## config.mk

```make
export PLATFORM = asap7
export DESIGN_NAME = alu_seq_flat
export DESIGN_NICKNAME = d
export VERILOG_FILES = /design/src/rtl/alu_seq_if.sv /design/src/rtl/alu_seq.sv /design/src/flat_wrapper.sv
export SDC_FILE = /design/constraint.sdc
export NUM_CORES = 1
export LEC_CHECK = 0
export BUFFER_PORTS_ARGS = -buffer_cell BUFx2_ASAP7_75t_R
export CAP_MARGIN = 40
export CORE_UTILIZATION = 50
export CORNER = BC
export DETAILED_ROUTE_END_ITERATION = 8
export PLACE_DENSITY = 0.7
export SLEW_MARGIN = 20
export SYNTH_ARGS = -nofsm -noshare
export SYNTH_HDL_FRONTEND = slang
export SYNTH_SLANG_ARGS = --single-unit
```

## constraint.sdc

```tcl
# times in ps, capacitances in fF
create_clock -name clk -period 1190 [get_ports clk]
set_input_delay 59.5 -clock clk [delete_from_list [all_inputs] [get_ports clk]]
set_output_delay 59.5 -clock clk [all_outputs]
set_load 2 [all_outputs]
```

## src/rtl/alu_seq_if.sv

```systemverilog
// Handshake bundle for alu_seq: request side (in_*, operands, opcode) and
// response side (out_*, result, flags, op_err, busy).
interface alu_seq_if #(
    parameter int unsigned WIDTH = 32
);
    logic             in_valid;
    logic             in_ready;
    logic [WIDTH-1:0] src_a;
    logic [WIDTH-1:0] src_b;
    logic [3:0]       alu_control;
    logic             out_valid;
    logic             out_ready;
    logic [WIDTH-1:0] alu_result;
    logic [3:0]       flags;
    logic             op_err;
    logic             busy;

    // Issue/writeback side driving requests and consuming results.
    modport master (
        output in_valid, src_a, src_b, alu_control, out_ready,
        input  in_ready, out_valid, alu_result, flags, op_err, busy
    );

    // The ALU itself.
    modport slave (
        input  in_valid, src_a, src_b, alu_control, out_ready,
        output in_ready, out_valid, alu_result, flags, op_err, busy
    );
endinterface

```

## src/rtl/alu_seq.sv

```systemverilog
// Handshaked sequential ALU. One operation in flight at a time: accepted in
// IDLE, result registered and held in DONE until the consumer takes it.
// Flags are {N,Z,C,V}; C and V only come from ADD/SUB.
// Optional feature macro MULDIV_EN: when defined, opcodes 9-11 (MUL low,
// DIVU, REMU) run iteratively one bit per cycle in BUSY. When undefined they
// are reported as undefined opcodes and no mul/div datapath exists.
module alu_seq #(
    parameter int unsigned WIDTH = 32
) (
    input logic      clk,
    input logic      rst,
    alu_seq_if.slave bus
);
    localparam int unsigned SHAMT_W = $clog2(WIDTH);

    localparam logic [3:0] OpAdd  = 4'd0;
    localparam logic [3:0] OpSub  = 4'd1;
    localparam logic [3:0] OpAnd  = 4'd2;
    localparam logic [3:0] OpOr   = 4'd3;
    localparam logic [3:0] OpSlt  = 4'd4;
    localparam logic [3:0] OpXor  = 4'd5;
    localparam logic [3:0] OpSll  = 4'd6;
    localparam logic [3:0] OpSrl  = 4'd7;
    localparam logic [3:0] OpSra  = 4'd8;
`ifdef MULDIV_EN
    localparam logic [3:0] OpMul  = 4'd9;
    localparam logic [3:0] OpDivu = 4'd10;
    localparam logic [3:0] OpRemu = 4'd11;
`endif

    typedef enum logic [1:0] {StIdle, StBusy, StDone} state_e;

    state_e           state_q;
    logic             in_ready_q;
    logic             out_valid_q;
    logic [WIDTH-1:0] result_q;
    logic [3:0]       flags_q;
    logic             op_err_q;

    // Single-cycle datapath, evaluated on the live request so the result can be
    // registered at the accept edge.
    logic [WIDTH-1:0]   a;
    logic [WIDTH-1:0]   b;
    logic [3:0]         op;
    logic               is_add;
    logic [WIDTH-1:0]   b_eff;
    logic [WIDTH:0]     sum;
    logic               ovf;
    logic [SHAMT_W-1:0] shamt;

    assign a      = bus.src_a;
    assign b      = bus.src_b;
    assign op     = bus.alu_control;
    // Everything but ADD uses a + ~b + 1 (SUB and SLT).
    assign is_add = (op == OpAdd);
    assign b_eff  = is_add ? b : ~b;
    assign sum    = {1'b0, a} + {1'b0, b_eff} + {{WIDTH{1'b0}}, ~is_add};
    // Overflow: both addends share a sign that the sum does not.
    assign ovf    = (a[WIDTH-1] == b_eff[WIDTH-1]) && (sum[WIDTH-1] != a[WIDTH-1]);
    assign shamt  = b[SHAMT_W-1:0];

    logic [WIDTH-1:0] sc_result;
    logic [3:0]       sc_flags;
    logic             sc_c;
    logic             sc_v;
    logic             sc_err;
`ifdef MULDIV_EN
    logic             sc_iter;
`endif

    // Decode opcode into a single-cycle result, or flag it as iterative/undefined.
    always_comb begin
        sc_result = '0;
        sc_c      = 1'b0;
        sc_v      = 1'b0;
        sc_err    = 1'b0;
`ifdef MULDIV_EN
        sc_iter   = 1'b0;
`endif
        case (op)
            OpAdd, OpSub: begin
                sc_result = sum[WIDTH-1:0];
                sc_c      = sum[WIDTH];
                sc_v      = ovf;
            end
            OpAnd: sc_result = a & b;
            OpOr:  sc_result = a | b;
            OpXor: sc_result = a ^ b;
            OpSlt: sc_result = {{(WIDTH-1){1'b0}}, sum[WIDTH-1] ^ ovf};
            OpSll: sc_result = a << shamt;
            OpSrl: sc_result = a >> shamt;
            OpSra: sc_result = $unsigned($signed(a) >>> shamt);
`ifdef MULDIV_EN
            OpMul, OpDivu, OpRemu: sc_iter = 1'b1;
`endif
            default: sc_err = 1'b1;
        endcase
        sc_flags = sc_err ? 4'b0000 : {sc_result[WIDTH-1], ~|sc_result, sc_c, sc_v};
    end

`ifdef MULDIV_EN
    // Iterative state: acc = product / partial remainder, opa = multiplicand /
    // dividend-then-quotient, opb = multiplier / divisor.
    logic               busy_q;
    logic               is_mul_q;
    logic               is_rem_q;
    logic [SHAMT_W-1:0] count_q;
    logic [WIDTH-1:0]   acc_q;
    logic [WIDTH-1:0]   opa_q;
    logic [WIDTH-1:0]   opb_q;

    logic [WIDTH:0]     trial;
    logic [WIDTH-1:0]   diff;
    logic               ge;
    logic [WIDTH-1:0]   acc_nxt;
    logic [WIDTH-1:0]   opa_nxt;
    logic [WIDTH-1:0]   opb_nxt;
    logic [WIDTH-1:0]   it_result;

    // One shift-add multiply step or one restoring-division step per cycle.
    always_comb begin
        trial = {acc_q, opa_q[WIDTH-1]};
        ge    = (trial >= {1'b0, opb_q});
        // When ge holds the difference is below the divisor, so low bits suffice.
        diff  = trial[WIDTH-1:0] - opb_q;
        if (is_mul_q) begin
            acc_nxt   = acc_q + (opb_q[0] ? opa_q : '0);
            opa_nxt   = opa_q << 1;
            opb_nxt   = opb_q >> 1;
            it_result = acc_nxt;
        end else begin
            // Divide by zero falls out naturally: every step subtracts, giving an
            // all-ones quotient and the dividend shifted fully into the remainder.
            acc_nxt   = ge ? diff : trial[WIDTH-1:0];
            opa_nxt   = {opa_q[WIDTH-2:0], ge};
            opb_nxt   = opb_q;
            it_result = is_rem_q ? acc_nxt : opa_nxt;
        end
    end

    assign bus.busy = busy_q;
`else
    assign bus.busy = 1'b0;
`endif

    // Control FSM; all handshake and result outputs are registered here.
    always_ff @(posedge clk or posedge rst) begin
        if (rst) begin
            state_q     <= StIdle;
            in_ready_q  <= 1'b1;
            out_valid_q <= 1'b0;
            result_q    <= '0;
            flags_q     <= '0;
            op_err_q    <= 1'b0;
`ifdef MULDIV_EN
            busy_q      <= 1'b0;
            is_mul_q    <= 1'b0;
            is_rem_q    <= 1'b0;
            count_q     <= '0;
            acc_q       <= '0;
            opa_q       <= '0;
            opb_q       <= '0;
`endif
        end else begin
            unique case (state_q)
                StIdle: begin
                    if (bus.in_valid) begin
                        in_ready_q <= 1'b0;
`ifdef MULDIV_EN
                        if (sc_iter) begin
                            state_q  <= StBusy;
                            busy_q   <= 1'b1;
                            count_q  <= '0;
                            acc_q    <= '0;
                            opa_q    <= bus.src_a;
                            opb_q    <= bus.src_b;
                            is_mul_q <= (op == OpMul);
                            is_rem_q <= (op == OpRemu);
                        end else
`endif
                        begin
                            state_q     <= StDone;
                            out_valid_q <= 1'b1;
                            result_q    <= sc_result;
                            flags_q     <= sc_flags;
                            op_err_q    <= sc_err;
                        end
                    end
                end
`ifdef MULDIV_EN
                StBusy: begin
                    acc_q   <= acc_nxt;
                    opa_q   <= opa_nxt;
                    opb_q   <= opb_nxt;
                    count_q <= count_q + SHAMT_W'(1);
                    if (count_q == SHAMT_W'(WIDTH - 1)) begin
                        state_q     <= StDone;
                        busy_q      <= 1'b0;
                        out_valid_q <= 1'b1;
                        result_q    <= it_result;
                        flags_q     <= {it_result[WIDTH-1], ~|it_result, 2'b00};
                        op_err_q    <= 1'b0;
                    end
                end
`endif
                StDone: begin
                    if (bus.out_ready) begin
                        state_q     <= StIdle;
                        out_valid_q <= 1'b0;
                        in_ready_q  <= 1'b1;
                    end
                end
                default: begin
                    state_q     <= StIdle;
                    out_valid_q <= 1'b0;
                    in_ready_q  <= 1'b1;
                end
            endcase
        end
    end

    assign bus.in_ready   = in_ready_q;
    assign bus.out_valid  = out_valid_q;
    assign bus.alu_result = result_q;
    assign bus.flags      = flags_q;
    assign bus.op_err     = op_err_q;
endmodule

```

## src/flat_wrapper.sv

```systemverilog
// flat-port wrapper written by rule: the top's interface ports become plain ports
module alu_seq_flat 
#(
    parameter int unsigned WIDTH = 32
)
  (clk, rst, bus_in_valid, bus_src_a, bus_src_b, bus_alu_control, bus_out_ready, bus_in_ready, bus_out_valid, bus_alu_result, bus_flags, bus_op_err, bus_busy);
  alu_seq_if #(.WIDTH(WIDTH)) bus_i ();
  input logic clk;
  input logic rst;
  input wire logic [$bits(bus_i.in_valid)-1:0] bus_in_valid;
  input wire logic [$bits(bus_i.src_a)-1:0] bus_src_a;
  input wire logic [$bits(bus_i.src_b)-1:0] bus_src_b;
  input wire logic [$bits(bus_i.alu_control)-1:0] bus_alu_control;
  input wire logic [$bits(bus_i.out_ready)-1:0] bus_out_ready;
  output wire logic [$bits(bus_i.in_ready)-1:0] bus_in_ready;
  output wire logic [$bits(bus_i.out_valid)-1:0] bus_out_valid;
  output wire logic [$bits(bus_i.alu_result)-1:0] bus_alu_result;
  output wire logic [$bits(bus_i.flags)-1:0] bus_flags;
  output wire logic [$bits(bus_i.op_err)-1:0] bus_op_err;
  output wire logic [$bits(bus_i.busy)-1:0] bus_busy;
  assign bus_i.in_valid = bus_in_valid;
  assign bus_i.src_a = bus_src_a;
  assign bus_i.src_b = bus_src_b;
  assign bus_i.alu_control = bus_alu_control;
  assign bus_i.out_ready = bus_out_ready;
  assign bus_in_ready = bus_i.in_ready;
  assign bus_out_valid = bus_i.out_valid;
  assign bus_alu_result = bus_i.alu_result;
  assign bus_flags = bus_i.flags;
  assign bus_op_err = bus_i.op_err;
  assign bus_busy = bus_i.busy;
  alu_seq #(.WIDTH(WIDTH)) u_core (.clk(clk), .rst(rst), .bus(bus_i));
endmodule
```

==> flow_summary.json <==
{
  "outcome": "finished clean",
  "cts_hold_buf": 0,
  "dieHeight_um": 20.8,
  "slew_viol_final": 0,
  "area.growth.synth_to_final_pct": 3.30,
  "rr_endpoint": "u_core.bus.flags[2]",
  "ff2ff_setup_slack_ps": 959,
  "post_cts_setup_inserts": 0,
  "smallest_setup_slack_after_layout_ps": 542,
  "timing.critical_path.from_type": "primary input",
  "wl_per_cell_um": 3.20,
  "power.ir.vdd_worst_uv": 914,
  "design.portCount": 112,
  "min-delay-path-class": "in -> reg",
  "ant_nets": 0,
  "fp.coreArea_um2": 349,
  "cts_sinks": 38,
  "nNetsFinal": 1740,
  "synth.cell_area_um2": 177,
  "layout.cell_area.non_filler_um2": 183,
  "timing.hold.worst.start": "bus_out_ready",
  "routed_wirelength_mm": 5.78,
  "p_leak_nw": 117,
  "avgViaCountPerCell": 9.59,
  "timing.max_cap.violations": 0,
  "regToRegStartpoint": "u_core.state_q[1]",
  "synth_top_area_share_pct": 10.4,
  "grt_start_max_net_pins": 65,
  "cts-buffers-inserted": 5,
  "place_inst": 1797,
  "layout-drive-gt1-share_pct": 42.5,
  "finalHoldViolations": 0,
  "postLayoutCoreUtil_pct": 52.3,
  "final.min_clock_period_ps": 648,
  "grt.total_usage_pct": 15.4,
  "h-tree-depth": 2,
  "critical_path_peak_fanout": 34,
  "timing.fmax_mhz": 1540,
  "cts_buffer_depth": 2,
  "max_slew.worst_pin.slew_ps": 192,
  "setup_tns_ps": 0,
  "min_delay_path_depth": 3,
  "yosysUniqueCellTypes": 53,
  "syn_area_per_cell_um2": 0.108,
  "final_clock_period_utilization_by_the_worst_path_pct": 54.5,
  "dp.final_hpwl_mm": 4.63,
  "first_global_vias": 14500,
  "synth-warning-count": 1,
  "io_buffers": 110,
  "synthCells": 1641,
  "drt_drc": 0,
  "worst_slew_slack_as_a_fraction_of_its_limit_pct": 39.9,
  "yosys-top-cells-area": "OA211x2_ASAP7_75t_R, OA21x2_ASAP7_75t_R, DFFASRHQNx1_ASAP7_75t_R",
  "fp-row-count": 69,
  "dr.first_iter.drc_count": 597,
  "path_clk_slew_ps": 18,
  "critical_path_arrival_ps": 676,
  "initial_utilization_pct": 50.6,
  "via_count": 17300,
  "timing.critical_path.to_type": "flip-flop",
  "unrepaired_setup_endpoints_after_global_routing": "no",
  "criticalPathCategory": "in -> reg",
  "grt_remaining_overflow": 0,
  "cts_repair_resize_count": 0,
  "drt_pass_1_iters": 5,
  "fp.dieArea_um2": 433,
  "final_cell_count_no_fill": 1805,
  "power_density_nw_per_um2": 2120,
  "grt_first_pass_wirelength_mm": 8.34,
  "dpl_cell_area_um2": 182,
  "tritoncts_clock_tree": "built",
  "timing.clock.skew_ps": 1.63,
  "reg2reg_depth": 6,
  "seq_area_frac_synth_pct": 8.15,
  "clk-insertion-delay-late_ps": 41,
  "floorplan.die.width_um": 20.8,
  "setup_violations": 0,
  "ys.flop_type": "DFFASRHQNx1_ASAP7_75t_R",
  "worst_ep_required_time_ps": 1218,
  "timing.hold.worst_endpoint": "u_core.bus.in_ready",
  "root_buffer": "BUFx4_ASAP7_75t_R",
  "globalplace.congestion": 0.733,
  "num_antenna_cells": 0,
  "ys_seq_elements": 38,
  "synth_async_sr_flop_share_pct": 100,
  "synth_area_leader_cell": "OA211x2_ASAP7_75t_R",
  "dpl_worst_slack_ps": 511
}
-- cells in the mapped netlist, types with 6 or more instances --
cell	number
OA31x2_ASAP7_75t_R	8
NAND3x1_ASAP7_75t_R	12
AND4x1_ASAP7_75t_R	29
BUFx2_ASAP7_75t_R	133
OR5x1_ASAP7_75t_R	14
OAI21x1_ASAP7_75t_R	26
AND3x1_ASAP7_75t_R	63
OA211x2_ASAP7_75t_R	157
OA21x2_ASAP7_75t_R	150
AO22x1_ASAP7_75t_R	21
OAI22x1_ASAP7_75t_R	19
INVx1_ASAP7_75t_R	130
AO32x1_ASAP7_75t_R	15
BUFx6f_ASAP7_75t_R	6
XNOR2x2_ASAP7_75t_R	71
AND2x2_ASAP7_75t_R	87
NAND2x1_ASAP7_75t_R	133
OR2x2_ASAP7_75t_R	50
AOI21x1_ASAP7_75t_R	41
AO221x1_ASAP7_75t_R	26
NOR3x1_ASAP7_75t_R	9
DFFASRHQNx1_ASAP7_75t_R	38
AO21x1_ASAP7_75t_R	119
OA33x2_ASAP7_75t_R	8
OR3x1_ASAP7_75t_R	107
OR4x1_ASAP7_75t_R	30
XOR2x2_ASAP7_75t_R	8
NOR2x1_ASAP7_75t_R	46
AOI211x1_ASAP7_75t_R	22
OA22x2_ASAP7_75t_R	9
AND5x1_ASAP7_75t_R	6
-- layout make-up --
type / count / area, um^2
Clock inverter: 1 / 0.0729
Inverter: 130 / 5.69
Multi-Input combinational cell: 1326 / 145
Sequential cell: 38 / 14.4
Timing Repair Buffer: 126 / 10.6
Clock buffer: 7 / 0.977
Tap cell: 138 / 4.02
Fill cell: 1985 / 167
Tie cell: 39 / 1.71
-- power breakdown --
part           internal (mW)  leakage (nW)  total [mW]  switching (mW)
Sequential            0.0614          4.53      0.0668         0.00544
Combinational          0.132           112       0.283           0.150
Clock                 0.0218         0.886      0.0381          0.0163
Total                  0.215           117       0.388           0.172
-- per-layer routing --
metal  track usage (%)  wire [um]
M2                34.2       1810
M3                31.2       2760
M4                5.23        941
M5                4.00        255
M6                   0          2
M7               0.144          6
-- flip-flops by register name, summed over array words and instances, names as in the netlist --
signal,count
u_core.state_q,1
u_core.bus.alu_result,31
u_core.bus.in_ready,1
u_core.bus.op_err,1
u_core.bus.flags,4
-- critical path: stages --
cell and delay, ps:
BUFx2_ASAP7_75t_R 30, OR4x2_ASAP7_75t_R 80, BUFx3_ASAP7_75t_R 59, BUFx16f_ASAP7_75t_R 33
XNOR2x2_ASAP7_75t_R 25, AND4x1_ASAP7_75t_R 14, OA211x2_ASAP7_75t_R 30, OR2x2_ASAP7_75t_R 20
AO21x1_ASAP7_75t_R 22, AO221x1_ASAP7_75t_R 32, OR3x1_ASAP7_75t_R 26, OA22x2_ASAP7_75t_R 22
NAND2x2_ASAP7_75t_R 13, FAx1_ASAP7_75t_R 37, AOI21x1_ASAP7_75t_R 12, AND3x1_ASAP7_75t_R 20
OA211x2_ASAP7_75t_R 21, AND5x1_ASAP7_75t_R 31, AND3x1_ASAP7_75t_R 18, AND5x1_ASAP7_75t_R 27
AO21x2_ASAP7_75t_R 15
-- metrics by stage --
| stage | power, mW | hold slack (ps) |
|---|---|---|
| 3_3_place_gp | 0.343 | 38.2 |
| 4_1_cts | 0.384 | 28.6 |
| 5_1_grt | 0.397 | 28.7 |
| 6_report | 0.388 | 28.8 |
| 2_1_floorplan | 0.297 | 37.0 |
| 3_5_place_dp | 0.346 | 38.8 |
-- placed cells by master (no fill, tap or decap), types with 41 or more instances in the layout --
master               count
BUFx2_ASAP7_75t_R      109
OA21x2_ASAP7_75t_R     150
NOR2x1_ASAP7_75t_R      46
XNOR2x2_ASAP7_75t_R     71
AO21x1_ASAP7_75t_R     119
OA211x2_ASAP7_75t_R    157
INVx1_ASAP7_75t_R      130
AOI21x1_ASAP7_75t_R     41
OR3x1_ASAP7_75t_R      107
NAND2x1_ASAP7_75t_R    133
AND3x1_ASAP7_75t_R      63
AND2x2_ASAP7_75t_R      87
OR2x2_ASAP7_75t_R       50
-- kinds of logic (layout without fill, tap and decap cells) --
family                   count (synthesis)  in the layout  synth area share, %
other                                    2             39               0.0495
flip-flops                              38             38                 8.15
XOR/XNOR                                84             84                 7.66
AO/OA/AOI/OAI                          645            645                 42.7
buffers and inverters                  275            264                 9.71
AND/OR/NAND/NOR                        592            592                 31.3
adder cells (fa/ha/maj)                  5              5                0.454
-- how the worst max path moves through the flow --
stage                          endpoint                from  cells after the start  slack (ps)
floorplan           u_core.bus.flags[2]  bus_alu_control[1]                     22         676
global placement    u_core.bus.flags[2]  bus_alu_control[3]                     20         512
detailed placement  u_core.bus.flags[2]  bus_alu_control[3]                     21         511
CTS                 u_core.bus.flags[2]  bus_alu_control[3]                     21         554
global route        u_core.bus.flags[2]  bus_alu_control[3]                     21         534
finish              u_core.bus.flags[2]  bus_alu_control[3]                     21         542
Power figures use the tool's default switching activity.
